### config.mk
export PLATFORM = ihp-sg13g2
export DESIGN_NAME = cla_seq_arbiter
export DESIGN_NICKNAME = d
export VERILOG_FILES = /design/src/rtl/cla_seq_arbiter.sv
export SDC_FILE = /design/constraint.sdc
export NUM_CORES = 1
export LEC_CHECK = 0
export ABC_AREA = 1
export BUFFER_PORTS_ARGS = -buffer_cell sg13g2_buf_4
export CORE_ASPECT_RATIO = 0.5
export CORE_UTILIZATION = 48
export DETAILED_ROUTE_END_ITERATION = 6
export PLACE_DENSITY_LB_ADDON = 0.15
export SYNTH_ARGS = -nofsm -noshare
export SYNTH_HDL_FRONTEND = slang
export SYNTH_SLANG_ARGS = --single-unit
export TNS_END_PERCENT = 5
### constraint.sdc
create_clock -name clk -period 1.51 [get_ports clk]
set_clock_uncertainty 0.05 [all_clocks]
set_input_delay 0.0755 -clock clk [delete_from_list [all_inputs] [get_ports clk]]
set_output_delay 0.0755 -clock clk [all_outputs]
set_load 0.1 [all_outputs]
### src/rtl/cla_seq_arbiter.sv
// cla_seq_arbiter: two-requester arbiter sharing one 4-bit CLA slice, adding NIBBLES nibbles LSB first.
// Define CLA_SEQ_OVF_EN to add the signed-overflow output rsp_ovf.
module cla_seq_arbiter #(
    parameter int NIBBLES = 4
) (
    input  logic                 clk,
    input  logic                 rst_n,
    input  logic                 req0_valid,
    output logic                 req0_ready,
    input  logic [4*NIBBLES-1:0] req0_a,
    input  logic [4*NIBBLES-1:0] req0_b,
    input  logic                 req0_cin,
    input  logic                 req1_valid,
    output logic                 req1_ready,
    input  logic [4*NIBBLES-1:0] req1_a,
    input  logic [4*NIBBLES-1:0] req1_b,
    input  logic                 req1_cin,
    output logic                 rsp_valid,
    input  logic                 rsp_ready,
    output logic                 rsp_id,
    output logic [4*NIBBLES-1:0] rsp_sum,
`ifdef CLA_SEQ_OVF_EN
    output logic                 rsp_ovf,
`endif
    output logic                 rsp_cout
);
    localparam int W = 4 * NIBBLES;

    typedef enum logic [1:0] {IDLE, ADD, DONE} state_t;

    state_t       state, state_nx;
    logic [W-1:0] a_r, b_r;
    logic [3:0]   cnt, na, nb, g, p, s;
    logic [5:0]   sh;
    logic         carry, id, last_grant, gnt, xfer, last, c1, c2, c3, c4;

    always_comb begin
        gnt  = (req0_valid & req1_valid) ? ~last_grant : req1_valid;
        xfer = (state == IDLE) && (req0_valid || req1_valid);
        last = cnt == 4'(NIBBLES - 1);
    end

    always_ff @(posedge clk or negedge rst_n) begin
        if (!rst_n) state <= IDLE;
        else        state <= state_nx;
    end

    always_comb begin
        state_nx = state;
        case (state)
            IDLE:    state_nx = xfer ? ADD : IDLE;
            ADD:     state_nx = last ? DONE : ADD;
            DONE:    state_nx = rsp_ready ? IDLE : DONE;
            default: state_nx = IDLE;
        endcase
    end

    always_comb begin
        req0_ready = xfer & ~gnt;
        req1_ready = xfer & gnt;
        rsp_valid  = state == DONE;
        rsp_id     = id;
        rsp_cout   = carry;
    end

    // Current nibble is picked by shifting so any NIBBLES needs no index-width juggling
    always_comb begin
        sh = {cnt, 2'b00};
        na = 4'(a_r >> sh);
        nb = 4'(b_r >> sh);
        g  = na & nb;
        p  = na ^ nb;
        c1 = g[0] | (p[0] & carry);
        c2 = g[1] | (p[1] & g[0]) | (p[1] & p[0] & carry);
        c3 = g[2] | (p[2] & g[1]) | (p[2] & p[1] & g[0]) | (p[2] & p[1] & p[0] & carry);
        c4 = g[3] | (p[3] & g[2]) | (p[3] & p[2] & g[1]) | (p[3] & p[2] & p[1] & g[0])
           | (p[3] & p[2] & p[1] & p[0] & carry);
        s  = p ^ {c3, c2, c1, carry};
    end

    always_ff @(posedge clk or negedge rst_n) begin
        if (!rst_n) begin
            a_r        <= '0;
            b_r        <= '0;
            cnt        <= '0;
            carry      <= 1'b0;
            id         <= 1'b0;
            last_grant <= 1'b1;
            rsp_sum    <= '0;
        end else if (xfer) begin
            a_r        <= gnt ? req1_a : req0_a;
            b_r        <= gnt ? req1_b : req0_b;
            carry      <= gnt ? req1_cin : req0_cin;
            id         <= gnt;
            last_grant <= gnt;
            cnt        <= '0;
        end else if (state == ADD) begin
            rsp_sum <= (rsp_sum & ~(W'(4'hF) << sh)) | (W'(s) << sh);
            carry   <= c4;
            cnt     <= cnt + 4'd1;
        end
    end

`ifdef CLA_SEQ_OVF_EN
    always_ff @(posedge clk or negedge rst_n) begin
        if (!rst_n)                     rsp_ovf <= 1'b0;
        else if (state == ADD && last) rsp_ovf <= c3 ^ c4;
    end
`endif
endmodule

======== Word-level counts from Yosys, hierarchy flattened ========
Cells that the tools add are included.
cells by class
  mux-type cells .......................... 12
  shifts and indexed selects .............. 4
  add/sub/neg operators ................... 1
  equality and inequality tests ........... 3
  bitwise operators ....................... 38
  reduce and logical (&&, ||, !) cells .... 5
operator list
  kind                  number
  $mux 16               2
  $shr 16x6->4          2
  $and 1x1->1           19
  $and 16x16->16        1
  $not 16->16           1
  $or 16x16->16         1
  $shl 4x6->16          1
  $shl 4x6->16 const A  1
  $or 1x1->1            10
  $mux 4                2
  $xor 4x4->4           2
  $pmux 2 s3            1
  $mux 1                5
  $add 4x1->4 const B   1
  $and 4x4->4           1
  $eq 4x2->1 const B    1
  $mux 2                2
  $not 1->1             3
  $eq 2x1->1 const B    1
  $eq 2x2->1 const B    1
  $logic_not 2->1       1
  $reduce_and 2->1      1
  $reduce_bool 2->1     1
  $logic_and 1x1->1     1
  $logic_or 1x1->1      1
word-level totals
  word-level logic and storage cells ...... 71
  bits in registers ....................... 57

======== Logic depth before layout (Yosys ltp) ========
Gate-level depths: netlist of run 1.
  word-level depth ........................ 9
  depth in mapped cells ................... 15
  gate-level depth less buffers ........... 15

======== Worst setup path after synthesis of run 1 ========
OpenSTA, ideal clock, no wires.
  path type ............................... flip-flop to flip-flop
  start ................................... register cnt[0]
  end ..................................... register rsp_sum[11]
  stages on the path, launching flop included .. 15
  setup time .............................. 0.119 ns
  data required time ...................... 1.341 ns
  arrival ................................. 1.264 ns
  setup slack ............................. 0.077 ns
  cell sequence ........................... dfrbpq_1 > inv_8 > nor2_2 > nand2_2 > inv_4 > nand2_2 > o21ai_1 > nor2_1 > and2_1 > o21ai_1 > nand2_1 > nand2_2 > xnor2_1 > nand3_1 > nand2_1
between the ends
  longest elaborated chain between the ends .. 9
  elaborated cells between the ends (all ways) .. 18
  classes of those cells .................. shift (4); bitwise (14)
RTL lines
  what                                                            line    source
  from (decl)                                                     33      logic [3:0] cnt, na, nb, g, p, s;
  from (signal assigned)                                          100     cnt <= cnt + 4'd1;
  $shr 16x6->4, on equally long branches                          69, 70
  $xor 4x4->4 / $and 4x4->4 (equally long branches)               72, 71
  $and 1x1->1                                                     75      c3 = g[2] | (p[2] & g[1]) | (p[2] & p[1] & g[0]) | (p[2] & p[1] & p[0] & carry);
  $or 1x1->1 / $and 1x1->1 (equally long branches) (2 in series)  75
  $or 1x1->1                                                      75
  $xor 4x4->4                                                     78      s = p ^ {c3, c2, c1, carry};
  $shl 4x6->16                                                    98      rsp_sum <= (rsp_sum & ~(W'(4'hF) << sh)) | (W'(s) << sh);
  $or 16x16->16 (*)                                               98
  to (signal assigned)                                            98
  to (decl)                                                       21      output logic [4*NIBBLES-1:0] rsp_sum,
Every way passes the cells marked *; elsewhere a longest branch is shown, timed or not.
A chain may end at the register's enable or synchronous reset.

======== Worst setup path in the final report of run 1 ========
  start ................................... register cnt[1]
  end ..................................... register rsp_sum[10]
between the ends
  longest elaborated chain between the ends .. 8
  elaborated cells between the ends (all ways) .. 15
  classes of those cells .................. shift (4); bitwise (11)
RTL lines
  what                                               line    source
  $shr 16x6->4, on equally long branches             69, 70
  $xor 4x4->4 / $and 4x4->4 (equally long branches)  72, 71
  $and 1x1->1                                        74      c2 = g[1] | (p[1] & g[0]) | (p[1] & p[0] & carry);
  $or 1x1->1 / $and 1x1->1 (equally long branches)   74
  $or 1x1->1                                         74
  $xor 4x4->4                                        78
  $shl 4x6->16                                       98
  $or 16x16->16 (*)                                  98
Marks and branches as above.

==> impl_metrics.toml, run 1 <==
[critical_path]
worst-endpoint-required_ns = 1.61
worstSetupEndpointType = "flop"
slowest_delay_ns = 0.20
regToRegSetupSlack_ns = -0.19
worstPathMaxFanout = 5
crit_arrival_ns = 1.81
path_buf_inv = 5
path_cells = "inv_2 -> nor2_2 -> buf_2 -> nand2_2 -> buf_1 -> o21ai_1 -> a221oi_1 -> xnor2_1 -> buf_1 -> xor2_1 -> buf_2 -> nand2_2 -> o21ai_1"
cp_slowest_cell = "dfrbpq_2"
cp_top_family = "buffers and inverters"
path_class = "reg2reg"
start_kind = "flop"

[clocking]
worstSkewPairLatency_ns = 0.29
h-tree-depth = 4
cts_buffer_depth = 2
clock_sinks = 57
root_buffer = "buf_8"
numCtsBuffers = 17
tritoncts = "done"
clk_pin_slew_ns = 0.03

[power_and_ir_drop]
power_leakage_nw = 202.3
powerDensity_nw_per_um2 = 1020
ir_drop_v = 0.01246

[die]
io_pins = 92
tap-cell-count = 0
die_x_um = 183.4
coreArea_um2 = 10620
dieArea_um2 = 20020
initial_core_util_pct = 49.74
die_h_um = 109.2
rows = 19

[timing]
period_minus_slack_ns = 1.705
setup_ws_ns = -0.1947
final-hold-violation-count = 0
drv_fanout = 1
maxSlewHeadroom_pct = 88.82
final_max_slew_viol_count = 0
fin_crit_sh_pct = 112.9
timing.fmax_mhz = 586.6
rsz0062_at_grt = "true"
tightestPinTransition_ns = 0.2804
setup-violations-final = 16

[layout]
stdcell_area_um2 = 9014
nets = 676
seqCellArea_um2 = 2798
final-instance-count-excl-fill = 610
drive_gt1_share_pct = 24.26
fillCellCount = 368
num_antenna_cells = 0
area_delta_synth_final_pct = 70.66
utilization_pct = 84.89
multi_input_area_um2 = 2268

[synthesis]
synth_top_cell_area_share_pct = 52.87
synth_nets = 436
synthTopCellsByCount = "140 x nand2_1, 57 x dfrbpq_1, 44 x nand3_1"
ys_types = 24
ys_warn_count = 1
yosys_register_bits = 57
yosys.area.top_type = "dfrbpq_1"
synth.area.mux_share_pct = 0
synthCells = 365
synth-main-ff-cell = "dfrbpq_1"
synth_xor_area_share_pct = 1.649
synth-compound-area-share_pct = 6.696
avgSynthCellArea_um2 = 14.47
synth_most_common_cell = "nand2_1"
synth_area_leaders = "dfrbpq_1 53%, nand2_1 19%, nand3_1 7.6%, o21ai_1 3.4%, nor2_1 3.0%"
yosysSeqAreaShare_pct = 52.87
synthSimpleGateAreaFrac_pct = 34.11
synth_comb_area_leader = "simple AND/OR/NAND/NOR gates"
synth_area_um2 = 5282

[detailed_routing]
drt_iter0_drc = 393
vias = 3613
routedWlPerCell_um = 27.73
drc = 0
viasPerCell = 5.923
drt-total-wl_mm = 16.91
ant_nets = 0
drtPass1Iterations = 4

[global_routing]
grt_pass1_vias = 3546
grt_antenna_before_repair = 0
grt_max_degree = 17
grt_pass1_wl_mm = 23.96
grt_util_all_layers_pct = 10.60
gr-total-overflow = 0

[outcome]
status = "finished with violations"
violations = "fanout limit, setup timing"

[place]
place.gp.congestion = 0.5724
numPortBuffers = 91
dpl.cell_count = 483
dp_slack_ns = -0.05335
hpwl_mm = 9.885
dpl-instance-area_um2 = 6838

[job]
cap_viol_max_count = 0

[min_path]
hp-class = "in2reg"
routing by layer:
layer / vias to the layer above / routed length (um) / track usage (%)
Metal1: 1703 / - / -
Metal2: 1682 / 8388 / 27.40
Metal3: 224 / 6705 / 15.62
Metal4: 4 / 1784 / 0.8331
Metal5: - / 36 / 0
cell type report:
type                       count  area share, %
clock buffer                  17          8.313
inverter                      29          2.053
sequential                    57          31.04
multi-input combinational    270          25.16
clock inverter                 7         0.4227
timing repair buffer         230          33.01
logic make-up after synthesis:
| group | after synthesis |
|---|---|
| AO/OA/AOI/OAI | 36 |
| buffers and inverters | 38 |
| AND/OR/NAND/NOR | 228 |
| XOR/XNOR | 6 |
| flip-flops | 57 |
stage by stage:
step / hold WS (ns) / power [W] / TNS, ns
after global placement: 0.2122 / 0.006289 / 0
after detailed placement: 0.2127 / 0.006363 / -0.3279
after global routing: 0.07008 / 0.009598 / -3.176
final: 0.07658 / 0.009197 / -1.807
after floorplan: 0.1225 / 0.005387 / 0
after CTS: 0.04053 / 0.008827 / -0.02220
worst min-delay path, stage by stage:
cell and delay, ns:
buf_4 0.07, a221oi_1 0.09, a21oi_1 0.11
registers in the layout, indices dropped and copies added, names as in the netlist:
signal / cells
a_r: 16
b_r: 16
cnt: 4
last_grant: 1
rsp_cout: 1
rsp_id: 1
rsp_sum: 16
state: 2
cells in the final DEF, fill, tap and decap left out:
cell type,instances
nand2_1,137
buf_4,91
dlygate4sd3_1,66
buf_1,63
dfrbpq_1,54
nand3_1,44
inv_1,31
o21ai_1,20
nor2_1,18
buf_16,16
nand2_2,11
nor2_2,9
a21oi_1,8
buf_2,8
a22oi_1,4
nand2b_1,3
xnor2_1,3
xor2_1,3
buf_8,3
dfrbpq_2,3
inv_2,2
nor2b_1,2
inv_4,2
a221oi_1,2
inv_8,1
nor3_1,1
and2_1,1
a21oi_2,1
or2_2,1
nand4_1,1
a21o_1,1
where the power goes:
group / switching, W / internal (W) / total, W
Combinational: 0.00234 / 0.00129 / 0.00363
Clock: 0.000592 / 0.00159 / 0.00219
Sequential: 0.000332 / 0.00304 / 0.00338
Total: 0.00326 / 0.00593 / 0.00920
repair_timing:
action,4_1_cts,5_1_grt
setup buffers,29,8
resized for setup,5,9
pin swaps,14,13
setup endpoints to repair,9,20
endpoints found under the hold margin,36,0
hold buffers,66,0
final timing paths:
| path | depth (start not counted) | end | start |
|---|---|---|---|
| worst max-delay path | 13 | rsp_sum[10]$_DFFE_PN0P_ | cnt[1]$_DFFE_PN0P_ |
| worst min-delay path | 3 | rsp_cout$_DFFE_PN0P_ | req0_cin |
| worst max register to register | 13 | rsp_sum[10]$_DFFE_PN0P_ | cnt[1]$_DFFE_PN0P_ |
| worst min register to register | 2 | rsp_sum[1]$_DFFE_PN0P_ | rsp_sum[1]$_DFFE_PN0P_ |
| max in group asynchronous | 4 | b_r[10]$_DFFE_PN0P_ | rst_n |
| min in group asynchronous | 2 | state[1]$_DFF_PN0_ | rst_n |
No activity file was read; power rests on OpenSTA's default activity.
==> run 2: changes to the inputs <==
--- a/config.mk
+++ b/config.mk
@@ -11,6 +11,7 @@
 export CORE_UTILIZATION = 48
 export DETAILED_ROUTE_END_ITERATION = 6
 export PLACE_DENSITY_LB_ADDON = 0.15
+export RECOVER_POWER = 100
 export SYNTH_ARGS = -nofsm -noshare
 export SYNTH_HDL_FRONTEND = slang
 export SYNTH_SLANG_ARGS = --single-unit
==> impl_metrics.toml, run 2 (synthesized netlist as in run 1, its figures left out) <==
[layout]
reg_top3 = "a_r x16, b_r x16, rsp_sum x16"
area_delta_synth_final_pct = 68.16
num_antenna_cells = 0
final-instance-count-excl-fill = 610
layout_common_cells = "137 x nand2_1, 82 x buf_1, 73 x buf_4"
drive_gt1_share_pct = 21.15
fillCellCount = 387
final_common_cell = "nand2_1"
nets = 676

[timing]
maxSlewHeadroom_pct = 82.90
final-hold-violation-count = 0
tightestPinTransition_ns = 0.4287
period_minus_slack_ns = 1.705
final_max_slew_viol_count = 0
fin_crit_sh_pct = 112.9
drv_fanout = 1
timing.fmax_mhz = 586.4
setup-violations-final = 16
rsz0062_at_grt = "true"
setup_ws_ns = -0.1953
hold_slack_ns = 0.06726

[clocking]
clk_pin_slew_ns = 0.03
worstSkewPairLatency_ns = 0.29
numCtsBuffers = 17
cts_buffer_depth = 2
tritoncts = "done"
root_buffer = "buf_8"
h-tree-depth = 4
clock_sinks = 57

[die]
die_x_um = 183.4
io_pins = 92
die_h_um = 109.2
coreArea_um2 = 10620
initial_core_util_pct = 49.74
tap-cell-count = 0
rows = 19
dieArea_um2 = 20020

[detailed_routing]
ant_nets = 0
drtPass1Iterations = 5
drc = 0
wl_metal3_mm = 6.628
metal4WireLength_mm = 1.785
vias = 3596
drt-total-wl_mm = 16.86
routedWlPerCell_um = 27.64
wl_metal2_mm = 8.414
viasPerCell = 5.895
drt_iter0_drc = 346

[global_routing]
gr-total-overflow = 0
grt_max_degree = 17
grt_pass1_vias = 3546
grt_antenna_before_repair = 0
grt_util_all_layers_pct = 10.60
grt_pass1_wl_mm = 23.96

[min_path]
min-delay-start = "req0_cin"
hp-class = "in2reg"

[outcome]
status = "finished with violations"
violations = "fanout limit, setup timing"

[critical_path]
worst-endpoint-required_ns = 1.62
crit_arrival_ns = 1.81
worstPathMaxFanout = 5
worstSetupEndpointType = "flop"
r2r-start = "cnt[1]$_DFFE_PN0P_"
cp-startpoint = "cnt[1]$_DFFE_PN0P_"
start_kind = "flop"
path_class = "reg2reg"

[place]
place.gp.congestion = 0.5724
dp_slack_ns = -0.05335
numPortBuffers = 91
hpwl_mm = 9.885
dpl.cell_count = 483

[power_and_ir_drop]
power_w = 0.009034
powerDensity_nw_per_um2 = 1017
ir_drop_v = 0.01241
power_leakage_nw = 205.0

[job]
cap_viol_max_count = 0
[run 2: cell types whose count changed in the layout (fill, tap and decap cells not counted)]
cell and change:
buf_1 +19, buf_2 -1, buf_4 -18
[run 2: area by class of cell]
type / instances / area, um^2 / share of cell area, %
repair buffers: 230 / 2843 / 32.01
flip-flops and latches: 57 / 2798 / 31.50
multi-input cells: 270 / 2268 / 25.54
clock buffers: 17 / 749.3 / 8.437
inverters: 29 / 185.1 / 2.084
clock inverters: 7 / 38.10 / 0.4290
[run 2: routing by layer]
metal | vias to the layer above | share of wire, % | GRT usage (%)
Metal1 | 1704 | - | -
Metal2 | 1667 | 50 | 27.40
Metal3 | 220 | 39 | 15.62
Metal4 | 5 | 11 | 0.8331
Metal5 | - | 0.18 | 0
[run 2: stage by stage]
step / util [%] / setup TNS, ns / cell area [um^2]
floorplan: - / 0 / 5282
global placement: 64.41 / 0 / 6838
detailed placement: 64.41 / -0.3279 / 6838
CTS: 84.06 / -0.02220 / 8925
global route: 83.65 / -3.176 / 8881
finish: 83.65 / -1.816 / 8881
[run 2: what timing repair did]
action                                  CTS  global route
setup buffers                            29             8
gates resized for setup                   5             9
hold buffers                             66             0
endpoints found under the setup margin    9            20
pin swaps                                14            13
cloned                                    0             0
endpoints found under the hold margin    36             0
[run 2: final timing paths]
| path | end | slack [ns] | cells after the start |
|---|---|---|---|
| setup / recovery | rsp_sum[10]$_DFFE_PN0P_ | -0.20 | 13 |
| hold / removal | rsp_cout$_DFFE_PN0P_ | 0.07 | 3 |
| setup reg to reg | rsp_sum[10]$_DFFE_PN0P_ | -0.20 | 13 |
| hold reg to reg | rsp_sum[1]$_DFFE_PN0P_ | 0.24 | 2 |
| max in group asynchronous | b_r[14]$_DFFE_PN0P_ | 0.41 | 4 |
| min in group asynchronous | state[1]$_DFF_PN0_ | 0.42 | 2 |
[run 2: power by group]
group / switching (W) / internal (W)
clock network: 0.000589 / 0.00159
logic: 0.00233 / 0.00115
registers: 0.000317 / 0.00304
[run 2: critical path, stage by stage, from the launching register on]
cell and delay (ns):
dfrbpq_2 0.20, inv_2 0.04, nor2_2 0.11, buf_2 0.11, nand2_2 0.09, buf_1 0.11
o21ai_1 0.11, a221oi_1 0.11, xnor2_1 0.16, buf_1 0.12, xor2_1 0.11, buf_2 0.11
nand2_2 0.06, o21ai_1 0.09
==> run 3: changes to the inputs <==
--- a/config.mk
+++ b/config.mk
@@ -10,8 +10,10 @@
 export CORE_ASPECT_RATIO = 0.5
 export CORE_UTILIZATION = 48
 export DETAILED_ROUTE_END_ITERATION = 6
-export PLACE_DENSITY_LB_ADDON = 0.15
+export PLACE_DENSITY = 0.84
 export RECOVER_POWER = 100
+export SETUP_SLACK_MARGIN = 0.15
+export SLEW_MARGIN = 40
 export SYNTH_ARGS = -nofsm -noshare
 export SYNTH_HDL_FRONTEND = slang
 export SYNTH_SLANG_ARGS = --single-unit
==> impl_metrics.toml, run 3 (synthesized netlist as in run 1, its figures left out) <==
[critical_path]
worstPathMaxFanout = 6
r2r-start = "cnt[0]$_DFFE_PN0P_"
regToRegSetupSlack_ns = -0.30
cp-startpoint = "cnt[0]$_DFFE_PN0P_"
path_class = "reg2reg"
crit_arrival_ns = 1.92
worstSetupEndpointType = "flop"
start_kind = "flop"
worst-endpoint-required_ns = 1.62

[clocking]
root_buffer = "buf_8"
clock_sinks = 57
h-tree-depth = 4
numCtsBuffers = 17
clk_pin_slew_ns = 0.03
worstSkewPairLatency_ns = 0.29
tritoncts = "done"
cts_buffer_depth = 2

[timing]
final_max_slew_viol_count = 0
timing.fmax_mhz = 551.6
maxSlewHeadroom_pct = 83.09
final-hold-violation-count = 0
drv_fanout = 1
rsz0062_at_grt = "true"
tightestPinTransition_ns = 0.4239
period_minus_slack_ns = 1.813
setup-violations-final = 14
fin_crit_sh_pct = 120.1
setup_tns_ns = -3.539
setup_ws_ns = -0.3028

[layout]
num_antenna_cells = 0
layout_common_cells = "134 x nand2_1, 71 x buf_4, 67 x dlygate4sd3_1"
final_common_cell = "nand2_1"
nets = 659
drive_gt1_share_pct = 23.44
final-instance-count-excl-fill = 593
stdcell_area_um2 = 8894
reg_top3 = "a_r x16, b_r x16, rsp_sum x16"
area_delta_synth_final_pct = 68.40

[die]
die_h_um = 109.2
die_x_um = 183.4
io_pins = 92
dieArea_um2 = 20020
coreArea_um2 = 10620
tap-cell-count = 0
initial_core_util_pct = 49.74
rows = 19

[outcome]
violations = "fanout limit, setup timing"
status = "finished with violations"

[place]
dp_slack_ns = -0.09136
place.gp.congestion = 0.5381
dpl.cell_count = 480
numPortBuffers = 91
dpl-instance-area_um2 = 6791
hpwl_mm = 9.285

[detailed_routing]
viasPerCell = 6.648
routedWlPerCell_um = 32.77
drt_iter0_drc = 624
drtPass1Iterations = 5
drt-total-wl_mm = 19.43
ant_nets = 0
drc = 0
vias = 3942

[power_and_ir_drop]
ir_drop_v = 0.01104
share_comb_of_total_power_pct = 39.6
powerDensity_nw_per_um2 = 1041
power_leakage_nw = 219.4
p_int_w = 0.005794
clock_power_share_pct = 23.8
seqPwrFrac_pct = 36.6
power_w = 0.009261
p_switching_w = 0.003467
netSwitchingFraction_pct = 37.44

[global_routing]
grt_max_degree = 17
gr-total-overflow = 0
grt_antenna_before_repair = 0
grt_pass1_wl_mm = 26.92
grt_util_all_layers_pct = 12.16
grt_pass1_vias = 3720

[min_path]
hp-class = "in2reg"
min-delay-start = "req1_cin"

[job]
cap_viol_max_count = 0
run 3: changes by cell type in the layout (fill, tap and decap cells not counted), moves of 3 or more:
cell / before / now
buf_1: 82 / 64
inv_1: 31 / 28
nand2_1: 137 / 134
nand2_2: 11 / 14
run 3: final timing paths:
| path | end | cells after the start |
|---|---|---|
| min | rsp_cout$_DFFE_PN0P_ | 3 |
| max | rsp_sum[14]$_DFFE_PN0P_ | 11 |
| min in group asynchronous | b_r[10]$_DFFE_PN0P_ | 2 |
| max in group asynchronous | b_r[15]$_DFFE_PN0P_ | 4 |
| min reg2reg | rsp_sum[9]$_DFFE_PN0P_ | 2 |
| max reg2reg | rsp_sum[14]$_DFFE_PN0P_ | 11 |
run 3: metrics by stage:
| step | utilization (%) | hold slack [ns] |
|---|---|---|
| final | 83.77 | 0.04628 |
| after global routing | 83.77 | 0.04094 |
| after CTS | 82.81 | 0.003268 |
| after detailed placement | 63.96 | 0.2125 |
| after global placement | 63.96 | 0.2109 |
| after floorplan | - | 0.1225 |
run 3: area by class of cell:
| cell class | count | area [um^2] |
|---|---|---|
| clock buffers | 17 | 749.3 |
| clock inverters | 7 | 38.10 |
| fillers | 326 | 1724 |
| inverters | 29 | 197.8 |
| multi-input cells | 270 | 2290 |
| flip-flops and latches | 57 | 2800 |
| repair buffers | 213 | 2820 |
run 3: critical path, stage by stage (launching register included):
cell and delay, ns:
dfrbpq_2 0.23, inv_8 0.03, nor2_2 0.15, nand2_2 0.15, o21ai_1 0.19, nor2_2 0.09
and2_1 0.10, o21ai_1 0.16, buf_1 0.12, xor2_1 0.21, nand2_2 0.10, o21ai_1 0.10
run 3: what timing repair did:
action                                  4_1_cts  5_1_grt
hold buffers                                 67        0
gates resized for setup                       5       30
pin swaps                                    13       18
setup buffers                                14        8
endpoints found under the setup margin       15       44
hold endpoints to repair                     37        0
run 3: layer usage:
metal	GRT usage, %	wire length [um]
Metal2	31.21	8904
Metal4	3.378	3064
Metal5	0	229
Metal3	16.25	7231
run 3: power groups by stage:
stage | logic (W) | clock network, W | registers [W]
after floorplan | 0.00141 | 0 | 0.00398
after global placement | 0.00293 | 0 | 0.00334
after detailed placement | 0.00298 | 0 | 0.00335
after CTS | 0.00320 | 0.00218 | 0.00334
after global routing | 0.00387 | 0.00228 | 0.00343
final | 0.00367 | 0.00220 | 0.00339
